`src/rtl/data_mem_arbiter.sv`:
```
// Round-robin arbiter sharing one data-memory port among NREQ requesters. The memory command is registered one cycle after grant.
// Load data returns 1+MEM_LATENCY cycles after grant. Returns cannot be stalled, and unaccepted requests must be held by the requester.
module data_mem_arbiter #(
  parameter int NREQ        = 5,
  parameter int DEPTH       = 131072,
  parameter int AW          = $clog2(DEPTH),
  parameter int MEM_LATENCY = 2
) (
  input  logic               clk,
  input  logic               rst,
  input  logic [NREQ-1:0]    req,
  input  logic [NREQ-1:0]    we,
  input  logic [NREQ*32-1:0] addr,
  input  logic [NREQ*32-1:0] din,
  output logic [NREQ-1:0]    gnt,
  output logic [NREQ-1:0]    rvalid,
  output logic [31:0]        dout,
  output logic               mem_en,
  output logic               mem_we,
  output logic [AW-1:0]      mem_addr,
  output logic [31:0]        mem_din,
  input  logic [31:0]        mem_dout
);
  localparam int PW  = (NREQ > 1) ? $clog2(NREQ) : 1;
  localparam int NST = MEM_LATENCY + 1;

  logic [PW-1:0] ptr;
  logic          win_vld;
  logic [PW-1:0] win_idx;
  int            cand;
  logic [AW-1:0] sel_addr;
  logic [31:0]   sel_din;
  logic          sel_we;
  logic          own_vld [NST];
  logic [PW-1:0] own_idx [NST];
  logic          unused_addr_hi;

  // Rotating priority search: first requester at or after ptr wins.
  always_comb begin
    win_vld = 1'b0;
    win_idx = '0;
    cand    = 0;
    for (int k = 0; k < NREQ; k++) begin
      cand = int'(ptr) + k;
      if (cand >= NREQ) cand = cand - NREQ;
      for (int i = 0; i < NREQ; i++) begin
        if (!win_vld && (i == cand) && req[i]) begin
          win_vld = 1'b1;
          win_idx = PW'(i);
        end
      end
    end
    if (rst) win_vld = 1'b0;
  end

  always_comb begin
    gnt = '0;
    if (win_vld) gnt[win_idx] = 1'b1;
  end

  always_comb begin
    sel_addr       = '0;
    sel_din        = '0;
    sel_we         = 1'b0;
    unused_addr_hi = 1'b0;
    for (int i = 0; i < NREQ; i++) begin
      unused_addr_hi = unused_addr_hi ^ (^addr[32*i+AW +: 32-AW]);
      if (win_idx == PW'(i)) begin
        sel_addr = addr[32*i +: AW];
        sel_din  = din[32*i +: 32];
        sel_we   = we[i];
      end
    end
  end

  always_ff @(posedge clk) begin
    if (rst) begin
      ptr      <= '0;
      mem_en   <= 1'b0;
      mem_we   <= 1'b0;
      mem_addr <= '0;
      mem_din  <= '0;
      for (int s = 0; s < NST; s++) begin
        own_vld[s] <= 1'b0;
        own_idx[s] <= '0;
      end
    end else begin
      mem_en <= win_vld;
      mem_we <= win_vld & sel_we;
      if (win_vld) begin
        ptr      <= (win_idx == PW'(NREQ-1)) ? '0 : win_idx + PW'(1);
        mem_addr <= sel_addr;
        mem_din  <= sel_din;
      end
      // Owner of each in-flight load rides alongside the memory latency.
      own_vld[0] <= win_vld & ~sel_we;
      own_idx[0] <= win_idx;
      for (int s = 1; s < NST; s++) begin
        own_vld[s] <= own_vld[s-1];
        own_idx[s] <= own_idx[s-1];
      end
    end
  end

  always_comb begin
    rvalid = '0;
    dout   = '0;
    if (!rst && own_vld[NST-1]) begin
      rvalid[own_idx[NST-1]] = 1'b1;
      dout                   = mem_dout;
    end
  end
endmodule

```
`config.mk`:
```
export PLATFORM = asap7
export DESIGN_NAME = data_mem_arbiter
export DESIGN_NICKNAME = d
export VERILOG_FILES = /design/src/rtl/data_mem_arbiter.sv
export SDC_FILE = /design/constraint.sdc
export NUM_CORES = 1
export LEC_CHECK = 0
export BUFFER_PORTS_ARGS = -buffer_cell BUFx2_ASAP7_75t_R
export CAP_MARGIN = 5
export CELL_PAD_IN_SITES_DETAIL_PLACEMENT = 1
export CELL_PAD_IN_SITES_GLOBAL_PLACEMENT = 2
export CORE_MARGIN = 1.5
export CORE_UTILIZATION = 22
export CORNER = BC
export DETAILED_ROUTE_END_ITERATION = 7
export PLACE_DENSITY_LB_ADDON = 0.1
export RECOVER_POWER = 100
export SLEW_MARGIN = 20
export SYNTH_ARGS = -nofsm -noshare
export SYNTH_HDL_FRONTEND = slang
export SYNTH_SLANG_ARGS = --single-unit
export TNS_END_PERCENT = 50
```
`constraint.sdc`:
```
# times in ps, capacitances in fF
create_clock -name clk -period 370 [get_ports clk]
set_input_delay 18.5 -clock clk [delete_from_list [all_inputs] [get_ports clk]]
set_output_delay 18.5 -clock clk [all_outputs]
set_load 1 [all_outputs]
```
`asap7_excerpts/config.mk`:
```
# From asap7/config.mk (excerpt)
# The design's config.mk overrides what is set with ?=.
export DONT_USE_CELLS          = *x1p*_ASAP7* *xp*_ASAP7*
export DONT_USE_CELLS          += SDF* ICG*
export IO_PLACER_H             ?= M4
export IO_PLACER_V             ?= M5
export MIN_ROUTING_LAYER       ?= M2
export MIN_CLK_ROUTING_LAYER   ?= M4
export MAX_ROUTING_LAYER       ?= M7
```
`asap7_excerpts/tech.lef`:
```
# From asap7/lef/asap7_tech_1x_201209.lef (excerpt)
LAYER M2
  TYPE ROUTING ;
  DIRECTION HORIZONTAL ;
  WIDTH 0.018 ;
  PITCH 0.045 0.036 ;
END M2
LAYER M3
  TYPE ROUTING ;
  DIRECTION VERTICAL ;
  PITCH 0.036 ;
  WIDTH 0.018 ;
END M3
LAYER M4
  TYPE ROUTING ;
  DIRECTION HORIZONTAL ;
  PITCH 0.048 ;
  WIDTH 0.024 ;
END M4
LAYER M5
  TYPE ROUTING ;
  DIRECTION VERTICAL ;
  PITCH 0.048 ;
  WIDTH 0.024 ;
END M5
LAYER M6
  TYPE ROUTING ;
  DIRECTION HORIZONTAL ;
  PITCH 0.064 ;
  WIDTH 0.032 ;
END M6
LAYER M7
  TYPE ROUTING ;
  DIRECTION VERTICAL ;
  PITCH 0.064 ;
  WIDTH 0.032 ;
  TYPE ROUTING ;
  DIRECTION VERTICAL ;
END M7
# From asap7/lef/asap7sc7p5t_28_R_1x_220121a.lef (excerpt)
SITE asap7sc7p5t
  CLASS CORE ;
  SIZE 0.054 BY 0.270 ;
END asap7sc7p5t
```
`asap7_excerpts/setRC.tcl`:
```
# From asap7/setRC.tcl (excerpt)
# Resistance in kohm and capacitance in fF, per um of wire. Final timing uses extracted values instead.
set_layer_rc -layer M2 -resistance 4.62311E-02 -capacitance 1.84542E-01
set_layer_rc -layer M3 -resistance 3.63251E-02 -capacitance 1.53955E-01
set_layer_rc -layer M4 -resistance 2.03083E-02 -capacitance 1.89434E-01
set_layer_rc -layer M5 -resistance 1.93005E-02 -capacitance 1.71593E-01
set_layer_rc -layer M6 -resistance 1.18619E-02 -capacitance 1.76146E-01
set_layer_rc -layer M7 -resistance 1.25311E-02 -capacitance 1.47030E-01
set_wire_rc -signal -resistance 3.23151E-02 -capacitance 1.73323E-01
set_wire_rc -clock -resistance 5.13971E-02 -capacitance 1.44549E-01
```
`asap7_excerpts/cells.lib`:
```
/* Parts of the Liberty data used for synthesis and timing (excerpt, values as in the source). It
   holds, for a selection of cell families, the type with the most total area after synthesis of run
   1. Some cells of the worst setup path after synthesis of run 1 are included. Delay tables are
   given for some arcs of that path. Further tables are examples, with their first few index points
   only. All files have the units and conditions of the first. Everything else is left out. */
/* asap7/lib/NLDM/asap7sc7p5t_AO_RVT_FF_nldm_211120.lib.gz */
library (asap7sc7p5t_AO_RVT_FF_nldm_211120) {
  delay_model : table_lookup;
  capacitive_load_unit (1,ff);
  leakage_power_unit : "1pW";
  time_unit : "1ps";
  voltage_unit : "1V";
  nom_temperature : 0;
  nom_voltage : 0.77;
  operating_conditions (PVT_0P77V_0C) {
    process : 1;
    temperature : 0;
    voltage : 0.77;
  }
  cell (AO221x1_ASAP7_75t_R) {
    area : 0.1458;
    leakage_power () {
      value : 77.6341;
    }
    pin (Y) {
      direction : output;
      function : "(A1 * A2) + (B1 * B2) + (C)";
    }
    pin (A1) {
      direction : input;
      capacitance : 0.524398;
    }
    pin (A2) {
      direction : input;
      capacitance : 0.490212;
    }
    pin (B1) {
      direction : input;
      capacitance : 0.570435;
    }
    pin (B2) {
      direction : input;
      capacitance : 0.537586;
    }
    pin (C) {
      direction : input;
      capacitance : 0.534412;
    }
  }
}
/* asap7/lib/NLDM/asap7sc7p5t_INVBUF_RVT_FF_nldm_220122.lib.gz */
library (asap7sc7p5t_INVBUF_RVT_FF_nldm_211120) {
  lu_table_template (delay_template_7x7_x1) {
    variable_1 : input_net_transition;
    variable_2 : total_output_net_capacitance;
  }
  cell (BUFx2_ASAP7_75t_R) {
    area : 0.0729;
    leakage_power () {
      value : 86.9786;
    }
    pin (Y) {
      direction : output;
      function : "A";
    }
    pin (A) {
      direction : input;
      capacitance : 0.577042;
    }
  }
  cell (BUFx6f_ASAP7_75t_R) {
    area : 0.1458;
    pin (Y) {
      direction : output;
      function : "A";
      timing () {
        related_pin : "A";
        timing_sense : positive_unate;
        timing_type : combinational;
        cell_fall (delay_template_7x7_x1) {
          index_1 ("5, 10, 20, 40, 80, 160, 320");
          index_2 ("2.88, 5.76, 11.52, 23.04, 46.08, 92.16, 184.32");
          values ( \
            "11.6621, 13.293, 16.0337, 20.8956, 30.1405, 48.369, 84.7359", \
            "13.3651, 14.9841, 17.745, 22.5971, 31.841, 50.0699, 86.4332", \
            "16.4406, 18.0847, 20.795, 25.6444, 34.9128, 53.1437, 89.5148", \
            "20.8547, 22.59, 25.426, 30.38, 39.6808, 57.9089, 94.2168", \
            "27.0463, 28.9333, 31.9833, 37.1106, 46.4456, 64.7215, 101.006", \
            "35.7222, 37.8226, 41.1084, 46.4533, 55.8543, 74.0139, 110.301", \
            "48.2373, 50.5824, 54.2681, 60.1279, 69.7688, 87.9994, 124.265" \
          );
        }
      }
    }
    pin (A) {
      direction : input;
      capacitance : 1.33316;
    }
  }
  cell (INVx1_ASAP7_75t_R) {
    area : 0.04374;
    pin (Y) {
      direction : output;
      function : "!A";
      timing () {
        related_pin : "A";
        timing_sense : negative_unate;
        timing_type : combinational;
        cell_rise (delay_template_7x7_x1) {
          index_1 ("5, 10, 20, 40, 80, 160, 320");
          index_2 ("0.72, 1.44, 2.88, 5.76, 11.52, 23.04, 46.08");
          values ( \
            "5.14806, 7.10554, 10.9386, 18.4988, 33.611, 63.8098, 124.057", \
            "6.61307, 8.77241, 12.5882, 20.1878, 35.2695, 65.3812, 125.717", \
            "8.68634, 11.5546, 16.0743, 23.6779, 38.7117, 68.7532, 129.057", \
            "11.5826, 15.3862, 21.4407, 30.6086, 45.8807, 76.0423, 136.01", \
            "15.5679, 20.7902, 28.861, 41.2033, 59.6935, 89.9615, 149.886", \
            "21.3729, 28.3053, 39.0587, 55.8996, 80.5968, 117.616, 178.899", \
            "30.1036, 39.2435, 53.6985, 75.924, 109.691, 159.007, 233.942" \
          );
        }
      }
    }
    pin (A) {
      direction : input;
      capacitance : 0.683716;
    }
  }
}
/* asap7/lib/NLDM/asap7sc7p5t_OA_RVT_FF_nldm_211120.lib.gz */
library (asap7sc7p5t_OA_RVT_FF_nldm_211120) {
  cell (OA31x2_ASAP7_75t_R) {
    area : 0.2187;
    leakage_power () {
      value : 137.086;
    }
    pin (Y) {
      direction : output;
      function : "(A1 * B1) + (A2 * B1) + (A3 * B1)";
    }
    pin (A1) {
      direction : input;
      capacitance : 0.976859;
    }
    pin (A2) {
      direction : input;
      capacitance : 0.981166;
    }
    pin (A3) {
      direction : input;
      capacitance : 1.15869;
    }
    pin (B1) {
      direction : input;
      capacitance : 0.556164;
    }
  }
}
/* asap7/lib/NLDM/asap7sc7p5t_SIMPLE_RVT_FF_nldm_211120.lib.gz */
library (asap7sc7p5t_SIMPLE_RVT_FF_nldm_250407) {
  power_lut_template (power_template_7x7) {
    variable_1 : input_transition_time;
    variable_2 : total_output_net_capacitance;
  }
  cell (AND2x2_ASAP7_75t_R) {
    area : 0.08748;
    cell_leakage_power : 91.3895;
    leakage_power () {
      value : 91.3895;
    }
    pin (Y) {
      direction : output;
      function : "(A * B)";
      internal_power () {
        related_pin : "B";
        rise_power (power_template_7x7) {
          index_1 ("5, 10");
          index_2 ("1.44, 2.88, 5.76");
          values ( \
            "0.577474, 0.596758, 0.615319", \
            "0.568742, 0.585598, 0.606037" \
          );
        }
      }
    }
    pin (A) {
      direction : input;
      capacitance : 0.565527;
    }
    pin (B) {
      direction : input;
      capacitance : 0.577011;
    }
  }
}
/* asap7/lib/NLDM/asap7sc7p5t_SEQ_RVT_FF_nldm_220123.lib */
library (asap7sc7p5t_SEQ_RVT_FF_nldm_220123) {
  lu_table_template (delay_template_7x7) {
    variable_1 : input_net_transition;
    variable_2 : total_output_net_capacitance;
  }
  power_lut_template (passive_power_template_7x1) {
    variable_1 : input_transition_time;
  }
  cell (DFFHQNx1_ASAP7_75t_R) {
    area : 0.2916;
    leakage_power () {
      value : 150.698;
    }
    pin (QN) {
      direction : output;
      function : "IQN";
      timing () {
        related_pin : "CLK";
        timing_sense : non_unate;
        timing_type : rising_edge;
        cell_fall (delay_template_7x7) {
          index_1 ("5, 10, 20, 40, 80, 160, 320");
          index_2 ("0.72, 1.44, 2.88, 5.76, 11.52, 23.04, 46.08");
          values ( \
            "32.221, 35.789, 41.5655, 50.4255, 65.2031, 92.4605, 145.878", \
            "33.746, 37.3171, 43.095, 51.954, 66.7169, 93.9906, 147.409", \
            "36.461, 40.0331, 45.8049, 54.6668, 69.46, 96.7046, 150.123", \
            "40.3932, 43.9543, 49.7248, 58.5865, 73.3693, 100.627, 154.045", \
            "45.564, 49.1282, 54.8955, 63.7651, 78.5317, 105.809, 159.231", \
            "52.3004, 55.8437, 61.6145, 70.4879, 85.2735, 112.537, 165.966", \
            "60.604, 64.1543, 69.9242, 78.7897, 93.5819, 120.861, 174.31" \
          );
        }
      }
    }
    pin (CLK) {
      direction : input;
      capacitance : 0.52201;
      internal_power () {
        when : "(!D * !QN)";
        fall_power (passive_power_template_7x1) {
          index_1 ("5, 10, 20");
          values ( \
            "0.729938, 0.724046, 0.718802" \
          );
        }
      }
    }
    pin (D) {
      direction : input;
      capacitance : 0.62135;
    }
    ff (IQN,IQNN) {
      clocked_on : "CLK";
      next_state : "!D";
    }
  }
}
```
-- Yosys cells after proc, flatten, opt, wreduce, memory -nomap -nowiden
Memory sizes are Yosys's and may differ from the RTL's.
Cells that the tools add are included.
- register bits after elaboration: 54
- RAM bits: 12
- memories kept: 2
- memories (memory ; words ; width ; rd ports ; clocked after memory_dff ; wr ports ; line ; text):
    own_idx ; 3 ; 3 ; 3 ; 0 ; 3 ; 35 ; logic [PW-1:0] own_idx [NST];
    own_vld ; 3 ; 1 ; 3 ; 0 ; 3 ; 34 ; logic own_vld [NST];
- add/subtract/negate cells: 10
- order comparisons: 9
- equality and inequality tests: 24
- multiplexer cells: 87
- bitwise gates (word level): 9
- reductions and logical operators: 83
- operators with widths (operator ; count):
    32-bit 2-to-1 mux ; 11
    3-bit by 32-bit == test with 1-bit output (first input constant) ; 10
    2-bit by 32-bit == test with 1-bit output (first input constant) ; 5
    4-bit by 32-bit == test with 1-bit output (first input constant) ; 5
    32-bit zero test ; 5
    17-bit 2-to-1 mux ; 5
    3-bit 2-to-1 mux ; 26
    1-bit logical AND ; 52
    1-bit 2-to-1 mux ; 40
    1-bit zero test ; 25
    4-bit by 3-bit subtractor with 5-bit output (second input constant) ; 4
    4-bit by 3-bit greater-or-equal comparator with 1-bit output (second input constant) ; 4
    5-bit 2-to-1 mux ; 2
    3-bit by 2-bit adder with 4-bit output (second input constant) ; 2
    3-bit by 4-bit < comparator with 1-bit output (second input constant) ; 2
    1-bit demux with 3-bit select ; 2
    3-bit by 2-bit == test with 1-bit output (second input constant) ; 2
    3-bit by 1-bit greater-or-equal comparator with 1-bit output (second input constant) ; 2
    1-bit bitwise OR ; 6
    3-bit by 1-bit adder with 4-bit output (second input constant) ; 1
    3-bit by 3-bit adder with 4-bit output (second input constant) ; 1
    3-bit by 3-bit subtractor with 4-bit output (second input constant) ; 1
    3-bit by 1-bit adder with 3-bit output (second input constant) ; 1
    3-bit by 1-bit == test with 1-bit output (second input constant) ; 1
    6 further kinds ; 7

-- Longest topological paths before layout
Gate-level depths: netlist of run 1.
- depth in word-level cells: 110
- depth in mapped cells: 13

-- Least setup slack after synthesis of run 1
Ideal clock, no wire load.
- kind: reg-to-reg
- start point: register ptr[2]
- end point: register mem_din[21]
- library setup time: 15.2 ps
- arrival time: 299.0 ps
- setup slack: 55.8 ps
- stages on the path, launching flop included: 13
- clock period less this slack: 314.2 ps
- cell sequence: DFFHQNx1 > INVx1 > AND4x1 > AOI211x1 > AND3x1 > BUFx6f > AO22x1 > OR4x2 > BUFx6f > NOR3x2 > BUFx6f > AO221x1 > OA211x2
- longest elaborated chain between the ends: 107
- RTL lines (element ; line ; text):
    start, declared ; 27 ; logic [PW-1:0] ptr;
    start signal, assigned ; 91 ; ptr <= (win_idx == PW'(NREQ-1)) ? '0 : win_idx + PW'(1);
    3-bit by 3-bit subtractor with 4-bit output / 3-bit greater-or-equal comparator (equally long branches) ; 45 ; if (cand >= NREQ) cand = cand - NREQ;
    32-bit 2-to-1 mux ; 45 ;
    32-bit zero test ; 47 ; if (!win_vld && (i == cand) && req[i]) begin
    1-bit logical AND ; 47 ;
    1-bit 2-to-1 mux ; 47 ;
    1-bit zero test ; 47 ;
    1-bit logical AND (2 in series) ; 47 ;
    1-bit 2-to-1 mux ; 47 ;
    (+84 left out) ; - ;
    1-bit zero test ; 47 ;
    1-bit logical AND (2 in series) ; 47 ;
    1-bit 2-to-1 mux ; 47 ;
    1-bit zero test ; 47 ;
    1-bit logical AND (2 in series) ; 47 ;
    3-bit 2-to-1 mux ; 47 ;
    3-bit zero test ; 68 ; if (win_idx == PW'(i)) begin
    32-bit 2-to-1 mux (5 in series) ; 68 ;
    end signal, assigned ; 93 ; mem_din <= sel_din;
    end, declared ; 21 ; output logic [31:0] mem_din,
Several ways; a longest one is shown, not always the timed one.
A chain may end at the register's enable or synchronous reset.

-- Worst setup path in the final report of run 1
- start point: register ptr[0]
- end point: register mem_din[14]
Same word-level chain as after synthesis.

-- The excerpt's cells in the synthesized netlist of run 1
- instances and area (library cell ; count ; total area (um2)):
    DFFHQNx1 ; 66 ; 19.246
    AND2x2 ; 90 ; 7.873
    AO221x1 ; 45 ; 6.561
    OA31x2 ; 16 ; 3.499
    BUFx2 ; 37 ; 2.697
    INVx1 ; 60 ; 2.624
    BUFx6f ; 9 ; 1.312
    types not in the excerpt (29) ; 254 ; 28.329
    total ; 577 ; 72.142

-- Cell delays on the worst setup path before layout of run 1
Ideal clock, no wire load.
- kind: reg-to-reg
- clock arrival at the launching flip-flop: 0.0 ps
- arcs (library cell ; pins ; edge in and out ; input transition (ps) ; fanout ; load capacitance (fF) ; cell delay (ps) ; arrival at the output (ps)):
    DFFHQNx1 ; CLK to QN ; rise to fall ; 0.0 ; 3 ; 3.10 ; 40.7 ; 40.7
    INVx1 ; A to Y ; fall to rise ; 25.8 ; 10 ; 6.04 ; 26.4 ; 67.1
    AND4x1 ; A to Y ; rise to rise ; 39.9 ; 2 ; 2.01 ; 31.4 ; 98.5
    AOI211x1 ; C to Y ; rise to fall ; 18.7 ; 3 ; 2.55 ; 14.5 ; 113.1
    AND3x1 ; C to Y ; fall to fall ; 33.3 ; 1 ; 1.33 ; 20.4 ; 133.4
    BUFx6f ; A to Y ; fall to fall ; 9.6 ; 9 ; 6.53 ; 15.2 ; 148.6
    AO22x1 ; B1 to Y ; fall to fall ; 9.0 ; 1 ; 0.61 ; 18.7 ; 167.3
    OR4x2 ; C to Y ; fall to fall ; 7.7 ; 4 ; 5.65 ; 39.9 ; 207.3
    BUFx6f ; A to Y ; fall to fall ; 23.0 ; 10 ; 8.76 ; 20.2 ; 227.4
    NOR3x2 ; B to Y ; fall to rise ; 11.3 ; 7 ; 6.92 ; 17.4 ; 244.8
    BUFx6f ; A to Y ; rise to rise ; 27.7 ; 10 ; 5.70 ; 18.3 ; 263.1
    AO221x1 ; B1 to Y ; rise to rise ; 9.7 ; 1 ; 0.57 ; 17.7 ; 280.8
    OA211x2 ; A2 to Y ; rise to rise ; 9.0 ; 1 ; 0.62 ; 18.2 ; 299.0
- arrival time: 299.0 ps
- data required time: 354.8 ps
- setup slack: 55.8 ps

==> run metrics, run 1 <==
crit-path leading delay family compound AO/OA/AOI/OAI gates; Rel. slew slack 0.4942; Place WS 13.77 ps; Fin. Hold Viols 0; Slew Limit Fails 0; wire length on M2 1.189 mm; Final Cycle Share 0.9761; Tmin final 361.2 ps; synthesis-to-layout area growth 57.80%; grt ovf 0; DR pass1 iterations 4; most common cell after layout, fill and taps aside BUFx2; Clock Latency Late Sink 50 ps; fill cell count approximately 2100; Static Leak roughly 70 nW; status completed; # rows 66; DIE HEIGHT 21.11 um; H-tree depth 3; post-synthesis sequential area ratio 0.2668; Initial Util 0.2238; Yosys cell types 36; Worst-path clk slew 19 ps; mapped cell area between 70 and 80 sq um; top_reg_cell synth DFFHQNx1; CP Max Fanout 62; antenna viol nets, final 0; final WL 3.322 mm; die area 445.5 sq um; commonest cells after routing, fill and taps aside 486 x BUFx2, 88 x AND2x2, 64 x DFFHQNx1; Yosys reg bits 66; Post-DP HPWL 2.510 mm; RSZ-0062 raised after global routing true; M4 WL 444 um; core area 322.4 sq um; initial DRC count 195; worst setup path category reg2reg; switching share of power 0.3830; Worst Max-Slew Pin Slew ~160 ps; Synth async-reset ratio 0; Setup Viol. Count Final 0; Clock Sinks 66; CP Cell Sequence BUFx6f -> AND2x2 -> AO21x1 -> AO221x2 -> NOR3x1 -> AND3x2 -> AND2x2 -> BUFx6f -> AO221x1 -> OA31x2 -> BUFx2; crit path DAT 404 ps; IO Count between 400 and 500; max cap viols 0; CTS tree done; root buf cell BUFx4; ratio of cells with drive above 1 in the final layout 0.6880; vias in the first global route ~7700; pin count of the biggest net entering global routing 63; Reg power frac 0.174; Avg WL per Cell 2.778 um; vias per cell 6.733; crit path capture type register; Die W between 20 and 25 um; clock network fraction of design power 0.085; M3 wire length 1.392 mm; synth warn 3; Syn Nets 941; Final Hold Slack 4.330 ps; Mapped Cells 577; gpl congestion 0.5685; total global routing track utilization 0.08550; DR vias between 8000 and 9000; Critical Path Max Stage Delay 55 ps; internal power 1.872 mW; global-route wire length before repair 4.699 mm; Logic pwr share 0.741; worst vdd ir roughly 8.2 mV; critical path's slowest cell DFFHQNx2; Nets 1423; Num CTS Buffers 9; Buf/Inv on CP 3; Reg area a little under 20 sq um; Max Fclk 2.769 GHz; HP Class in2reg; switching pwr approximately 1.2 mW; crit start category register; Multi-input gate area 45.87 sq um; Syn Area/Cell 0.1250 sq um; Setup Skew 3.290 ps; Ant. Diodes 0; # port buffers approximately 380; Max clock buf depth 2; pwr dens 26660 nW/um^2; DRC Markers 0; worst path required time 413 ps; PnR worst setup slack 8.838 ps
## flip-flops by register name, indices dropped and copies added (netlist names)
register / cells
mem_addr: 17
own_idx: 9
own_vld: 3
mem_en: 1
mem_we: 1
ptr: 3
mem_din: 32
## power groups by stage
stage	Sequential (mW)	Combinational, mW	Clock [mW]
2_1_floorplan	0.530	1.59	0
3_3_place_gp	0.536	1.87	0
3_5_place_dp	0.536	1.86	0
4_1_cts	0.528	2.09	0.267
5_1_grt	0.533	2.36	0.274
6_report	0.528	2.25	0.259
## tightest hold or removal path: stages
cell	delay [ps]
BUFx2	11
AO221x1	16
OA211x2	21
## metrics by stage
step	power [mW]	area, sq um	cells	setup TNS [ps]	util
after floorplan	2.120	72.14	577	0	-
after global placement	2.402	100.6	1052	0	0.3121
after detailed placement	2.396	100.6	1052	0	0.3121
after CTS	2.889	110.4	1159	-3.431	0.3424
after global routing	3.171	113.8	1196	-2.566	0.3531
final	3.034	113.8	1196	0	0.3531
## kinds of logic (layout without fill, tap and decap cells)
kind of cell / after synthesis / after routing / synth area share
AO/OA/AOI/OAI: 225 / 225 / 0.4089
AND/OR/NAND/NOR: 166 / 168 / 0.2136
buffers and inverters: 119 / 604 / 0.1085
flip-flops: 66 / 66 / 0.2668
XOR/XNOR: 1 / 1 / 0.002223
## cell type report
class,instances,area share
Tap cell,132,0.03381
Sequential cell,66,0.1693
Inverter,61,0.02408
Clock buffer,13,0.01703
Multi-Input combinational cell,394,0.4029
Clock inverter,3,0.002561
Timing Repair Buffer,527,0.3503
## layer usage
metal | share of wire | global-route usage
M2 | 0.36 | 0.1686
M3 | 0.42 | 0.1469
M4 | 0.13 | 0.05878
M5 | 0.089 | 0.05115
M6 | 0 | 0
M7 | 0 | 0
## what timing repair did
item | in CTS | in global routing
pin swaps | 3 | 8
hold endpoints to repair | 50 | 13
setup endpoints to repair | 5 | 5
resized for setup | 20 | 10
cloned | 3 | 3
hold buffers | 86 | 19
setup buffers | 2 | 15
## synthesized netlist by cell type, types with 3 or more instances
library cell / instances / area share
AO21x1: 26 / 0.032
OA31x2: 16 / 0.049
AND2x4: 3 / 0.0061
AND4x1: 12 / 0.017
BUFx4f: 3 / 0.0049
AO22x1: 11 / 0.020
AND2x2: 90 / 0.11
AOI21x1: 17 / 0.027
AND3x1: 14 / 0.017
AO21x2: 10 / 0.014
AO221x1: 45 / 0.091
AO222x2: 16 / 0.039
OA211x2: 18 / 0.029
BUFx2: 37 / 0.037
INVx1: 60 / 0.036
NAND2x1: 21 / 0.025
OA21x2: 16 / 0.023
NOR2x1: 13 / 0.016
AO32x1: 42 / 0.068
BUFx6f: 9 / 0.018
DFFHQNx1: 66 / 0.27
BUFx3: 9 / 0.011
OR3x1: 4 / 0.0049
## worst paths after layout
kind            startpoint            end  slack (ps)  cells after the start
min                din[26]    mem_din[26]           4                      3
min reg2reg  own_idx[0][4]  own_idx[0][7]          31                      1
max                 ptr[0]    mem_din[14]           9                     11
max reg2reg         ptr[0]    mem_din[14]           9                     11
Power figures use the tool's default switching activity.
==> run 2, diff against run 1 <==
CELL_PAD_IN_SITES_GLOBAL_PLACEMENT = 1   (was 2)
CORE_UTILIZATION = 29   (was 22)
==> run 2 against run 1 <==
  * Hold slack lost 1.7 ps
  * Fmax grew 0.37%
  * Clock-buffer cell count grew 2
  * Combinational power shrank 7%
  * Total power shrank 3.3%
  * Worst setup slack gained 1.3 ps
  * First-iteration DRC count grew 10%
  * Cell area shrank 3.2%
==> run metrics, run 2 (synthesized netlist as in run 1, its figures left out) <==
antenna viol nets, final 0 (unchanged); Rel. slew slack 0.4552 (was 0.4942); Setup Skew 2.903 ps (was 3.290 ps); Clock Sinks 66 (unchanged); grt M2 use 0.1963 (was 0.1686); worst vdd ir 8.574 mV (was 8.158 mV); Clock Latency Late Sink 48 ps (was 50 ps); Logic pwr share 0.711 (was 0.741); Critical Path Max Stage Delay 47 ps (was 55 ps); CP Cell Sequence BUFx4f -> AND2x4 -> AO21x1 -> AO221x1 -> AND3x4 -> AND4x1 -> OR4x2 -> NOR3x2 -> BUFx6f -> AND2x2 -> BUFx2 (was BUFx6f -> AND2x2 -> AO21x1 -> AO221x2 -> NOR3x1 -> AND3x2 -> AND2x2 -> BUFx6f -> AO221x1 -> OA31x2 -> BUFx2); Largest Register mem_din (unchanged); clock network fraction of design power 0.109 (was 0.085); Worst Max-Slew Pin Slew 174.3 ps (was 161.9 ps); crit start category register (unchanged); H-tree depth 3 (unchanged); grt ovf 0 (unchanged); GR peak layer M2 (unchanged); reg2reg end mem_din[3] (was mem_din[14]); HP Class in2reg (unchanged); M4 usage 0.05453 (was 0.05878); DR vias 8111 (was 8053); worst setup path category reg2out (was reg2reg); Initial Util 0.2983 (was 0.2238); Hold Startpoint addr[64] (was din[26]); synthesis-to-layout area growth 52.75% (was 57.80%); IO Count 457 (unchanged); max cap viols 0 (unchanged); final std cells w/o fill 1130 (was 1196); internal power 1.812 mW (was 1.872 mW); Worst-path clk slew 18 ps (was 19 ps); Tmin final 359.8 ps (was 361.2 ps); Largest regs mem_din x32, mem_addr x17, own_idx x9 (unchanged); critical path's slowest cell OR4x2 (was DFFHQNx2); pwr dens 26640 nW/um^2 (was 26660 nW/um^2); crit path capture type primary output (was register); # port buffers 381 (unchanged); Nets 1375 (was 1423); Fin. Hold Viols 0 (unchanged); commonest cells after routing, fill and taps aside 455 x BUFx2, 90 x AND2x2, 64 x DFFHQNx1 (was 486 x BUFx2, 88 x AND2x2, 64 x DFFHQNx1); Post-DP HPWL 2.388 mm (was 2.510 mm); FF-to-FF setup slack 24 ps (was 9 ps); vias per cell 7.178 (was 6.733); gpl congestion 0.5709 (was 0.5685); CTS tree done (unchanged); CP Max Fanout 23 (was 62); Worst Reg-to-Reg Cells 13 (was 11); vias in the first global route 8129 (was 7731); M3 usage 0.1868 (was 0.1469); DP Area 99.96 sq um (was 100.6 sq um); Post-Layout Inst Area 110.2 sq um (was 113.8 sq um); Slew Limit Fails 0 (unchanged); worst path required time 352 ps (was 413 ps); total global routing track utilization 0.1007 (was 0.08550); switching pwr 1.123 mW (was 1.162 mW); root buf cell BUFx4 (unchanged); initial DRC count 215 (was 195); Static Leak 69.00 nW (was 71.15 nW); Num CTS Buffers 9 (unchanged); DIE HEIGHT 18.77 um (was 21.11 um); Ant. Diodes 0 (unchanged); Final Cycle Share 0.9725 (was 0.9761); crit path DAT 341 ps (was 404 ps); die area 352.4 sq um (was 445.5 sq um); DRC Markers 0 (unchanged); Reg power frac 0.180 (was 0.174); global-route wire length before repair 4.409 mm (was 4.699 mm); Die W 18.77 um (was 21.11 um); most common cell after layout, fill and taps aside BUFx2 (unchanged); Avg WL per Cell 2.745 um (was 2.778 um); pin count of the biggest net entering global routing 63 (unchanged); DR pass1 iterations 4 (unchanged); final WL 3.102 mm (was 3.322 mm); Worst R2R Start ptr[0] (unchanged); ratio of cells with drive above 1 in the final layout 0.6713 (was 0.6880); # rows 57 (was 66); switching share of power 0.3826 (was 0.3830); Max Fclk 2.779 GHz (was 2.769 GHz); Max clock buf depth 2 (unchanged); Setup Viol. Count Final 0 (unchanged); status completed (unchanged); max reg flops 32 (unchanged); hold path endpoint mem_addr[0] (was mem_din[26]); DP Cell Count 1032 (was 1052); Hold Path Depth 3 (unchanged); core area 241.8 sq um (was 322.4 sq um)
## run 2: worst max-delay path, delay by kind of cell, from the launching register on
kind	cells	cell delay [ps]
AO/OA/AOI/OAI	2	47
flip-flops	1	42
AND/OR/NAND/NOR	6	140
buffers and inverters	3	53
## run 2: timing repair
item / in CTS / in global routing
hold buffers: 67 / 3
cloned: 3 / 1
setup endpoints to repair: 5 / 5
pin swaps: 3 / 7
endpoints found under the hold margin: 35 / 3
resized for setup: 18 / 14
setup buffers: 2 / 6
## run 2: power by group through the flow
stage	clock, mW	combinational, mW	sequential, mW
global route	0.333	2.18	0.534
global placement	0	1.84	0.537
floorplan	0	1.59	0.530
finish	0.321	2.09	0.528
detailed placement	0	1.85	0.538
CTS	0.325	2.05	0.529
## run 2: worst max path at each step
stage	from	end	slack, ps	cells after the start
4_1_cts	ptr[0]	gnt[3]	0.1	11
6_report	ptr[0]	gnt[0]	10	11
5_1_grt	ptr[0]	gnt[0]	-2	11
3_3_place_gp	ptr[2]	mem_addr[0]	4	10
2_1_floorplan	ptr[2]	mem_din[21]	56	12
3_5_place_dp	ptr[2]	mem_addr[0]	0.7	10
## run 2: cell type report
type / count / area [sq um]
fill: 1738 / 131.6
multi-input combinational: 394 / 45.74
timing repair buffer: 479 / 36.04
sequential: 66 / 19.27
tap: 114 / 3.324
clock buffer: 15 / 2.770
inverter: 61 / 2.726
clock inverter: 1 / 0.3208
## run 2: layer usage
layer / vias up / wire length, um
M7: - / 0
M5: 2 / 338
M2: 4160 / 1042
M4: 244 / 418
M1: 3036 / -
M3: 669 / 1303
M6: 0 / 0
## run 2: stage by stage
step / utilization / hold WS, ps / worst slack (ps) / TNS (ps) / total power [mW]
after floorplan: - / 24.99 / 55.77 / 0 / 2.120
after global placement: 0.4133 / 32.88 / 3.585 / 0 / 2.372
after detailed placement: 0.4133 / 33.32 / 0.7154 / 0 / 2.389
after CTS: 0.4507 / 0.4778 / 0.1039 / 0 / 2.899
after global routing: 0.4557 / 0.07978 / -2.175 / -2.175 / 3.047
final: 0.4557 / 2.657 / 10.17 / 0 / 2.935
==> run 3, diff against run 2 <==
CORE_UTILIZATION = 30   (was 29)
CTS_BUF_LIST = BUFx4_ASAP7_75t_R   (was default)
==> run 3 against run 2 <==
  * Global-route usage increased by 0.11 points
  * Flip-flop and latch count unchanged
  * Wire length fell by 0.87%
==> run metrics, run 3 (synthesized netlist as in run 1, its figures left out) <==
status completed (unchanged); core area 233.5 sq um (was 241.8 sq um); commonest cells after routing, fill and taps aside 457 x BUFx2, 89 x AND2x2, 66 x DFFHQNx1 (was 455 x BUFx2, 90 x AND2x2, 64 x DFFHQNx1); die area 342.5 sq um (was 352.4 sq um); ratio of cells with drive above 1 in the final layout 0.6709 (was 0.6713); max reg flops 32 (unchanged); pwr dens 25900 nW/um^2 (was 26640 nW/um^2); Static Leak 68.04 nW (was 69.00 nW); antenna viol nets, final 0 (unchanged); Worst-path clk slew 17 ps (was 18 ps); crit-path leading delay family compound AO/OA/AOI/OAI gates (was simple AND/OR/NAND/NOR gates); CP Max Fanout 15 (was 23); synthesis-to-layout area growth 51.07% (was 52.75%); Final Hold Slack 4.296 ps (was 2.657 ps); Num CTS Buffers 9 (unchanged); hold path endpoint mem_addr[8] (was mem_addr[0]); CTS tree done (unchanged); Initial Util 0.3089 (was 0.2983); crit start category register (unchanged); Final Cycle Share 0.9856 (was 0.9725); worst vdd ir 8.198 mV (was 8.574 mV); Max clock buf depth 2 (unchanged); Worst Reg-to-Reg Cells 13 (unchanged); FF-to-FF setup slack 5 ps (was 24 ps); worst setup path category reg2reg (was reg2out); vias per cell 7.142 (was 7.178); crit path DAT 404 ps (was 341 ps); HP Class in2reg (unchanged); worst path required time 409 ps (was 352 ps); DR vias 8113 (was 8111); # port buffers 381 (unchanged); # rows 56 (was 57); Nets 1383 (was 1375); H-tree depth 3 (unchanged); Fin. Hold Viols 0 (unchanged); Clock Latency Late Sink 47 ps (was 48 ps); gpl congestion 0.5547 (was 0.5709); Slew Limit Fails 0 (unchanged); initial DRC count 207 (was 215); max cap viols 0 (unchanged); DP Area 99.96 sq um (unchanged); grt ovf 0 (unchanged); Largest Register mem_din (unchanged); DRC Markers 0 (unchanged); RSZ-0062 raised after global routing false; total global routing track utilization 0.1018 (was 0.1007); root buf cell BUFx4 (unchanged); DR pass1 iterations 4 (unchanged); Tmin final 364.7 ps (was 359.8 ps); Critical Path Max Stage Delay 47 ps (about the same); final WL 3.075 mm (was 3.102 mm); crit path capture type register (was primary output); Max Fclk 2.742 GHz (was 2.779 GHz); Worst R2R Start ptr[0] (unchanged); Die W 18.51 um (was 18.77 um); pin count of the biggest net entering global routing 63 (unchanged); Post-Layout Inst Area 109.0 sq um (was 110.2 sq um); Buf/Inv on CP 4 (was 3); Worst Max-Slew Pin Slew 167.0 ps (was 174.3 ps); Setup Viol. Count Final 0 (unchanged); vias in the first global route 7949 (was 8129); Avg WL per Cell 2.707 um (was 2.745 um); Ant. Diodes 0 (unchanged); Clock Sinks 66 (unchanged); DIE HEIGHT 18.51 um (was 18.77 um); Rel. slew slack 0.4782 (was 0.4552); IO Count 457 (unchanged); Post-DP HPWL 2.380 mm (was 2.388 mm); Reg area 19.25 sq um (was 19.27 sq um); Largest regs mem_din x32, mem_addr x17, own_idx x9 (unchanged); global-route wire length before repair 4.406 mm (was 4.409 mm); critical path's slowest cell DFFHQNx1 (was OR4x2); reg2reg end mem_din[27] (was mem_din[3]); Hold Startpoint addr[40] (was addr[64]); most common cell after layout, fill and taps aside BUFx2 (unchanged); Hold Path Depth 3 (unchanged); CP Cell Sequence BUFx6f -> AND2x4 -> AO21x1 -> AO221x1 -> AND3x2 -> AO22x1 -> OR4x2 -> BUFx6f -> NOR2x2 -> BUFx2 -> BUFx2 -> AO222x2 -> OA211x2 (was BUFx4f -> AND2x4 -> AO21x1 -> AO221x1 -> AND3x4 -> AND4x1 -> OR4x2 -> NOR3x2 -> BUFx6f -> AND2x2 -> BUFx2); Setup Skew 2.430 ps (was 2.903 ps); fill cell count 1728 (was 1738); Multi-input gate area 45.62 sq um (was 45.74 sq um)
==> run 3: how the worst max path moves through the flow <==
| stage | slack (ps) | cells past startpoint | endpoint | start |
|---|---|---|---|---|
| CTS | -3 | 11 | gnt[1] | ptr[2] |
| global route | 1 | 11 | gnt[0] | ptr[0] |
| floorplan | 56 | 12 | mem_din[21] | ptr[2] |
| finish | 5 | 13 | mem_din[27] | ptr[0] |
| global placement | 7 | 11 | mem_din[27] | ptr[2] |
| detailed placement | 2 | 11 | mem_din[27] | ptr[2] |
==> run 3: through the flow <==
stage	utilization	std cells	power [mW]	TNS, ps	worst slack (ps)
2_1_floorplan	-	577	2.120	0	55.77
3_5_place_dp	0.4281	1030	2.379	0	1.661
5_1_grt	0.4667	1136	2.933	0	1.160
6_report	0.4667	1136	2.823	0	5.341
4_1_cts	0.4591	1120	2.724	-4.648	-3.295
3_3_place_gp	0.4281	1030	2.362	0	6.696
==> run 3: metal layers <==
metal | GRT usage | wire length, um | vias up | share of wire
M7 | 0 | 0 | - | 0
M6 | 0 | 0 | 0 | 0
M5 | 0.06136 | 307 | 0 | 0.10
M4 | 0.04917 | 397 | 218 | 0.13
M3 | 0.1890 | 1320 | 695 | 0.43
M2 | 0.2031 | 1050 | 4147 | 0.34
M1 | - | - | 3053 | -
==> run 3: report_power, final <==
| part | leakage [nW] | internal, mW | switching [mW] | total [mW] |
|---|---|---|---|---|
| sequential | 10.6 | 0.471 | 0.0524 | 0.524 |
| combinational | 56.4 | 1.17 | 0.951 | 2.12 |
| clock | 1.04 | 0.0718 | 0.106 | 0.177 |
| total | 68.0 | 1.71 | 1.11 | 2.82 |
==> run 3: timing repair <==
item	in CTS	in global routing
hold endpoints to repair	35	0
cloned	1	2
setup buffers	3	15
hold buffers	70	0
resized for setup	8	12
pin swaps	1	6
endpoints found under the setup margin	5	9
==> run 3: layout make-up <==
| class | count | share of cell area |
|---|---|---|
| multi-input cells | 394 | 0.4186 |
| inverters | 61 | 0.02488 |
| clock buffers | 10 | 0.009365 |
| clock inverters | 6 | 0.003880 |
| well taps | 112 | 0.02997 |
| repair buffers | 487 | 0.3367 |
| flip-flops and latches | 66 | 0.1766 |
==> run 3: worst register-to-register path: cells and delay by family, from the launching register on <==
family	cells	stage delay [ps]
AOI/OAI and AO/OA	5	121
buffers and inverters	4	88
DFF	1	47
and+or+nand+nor	4	102
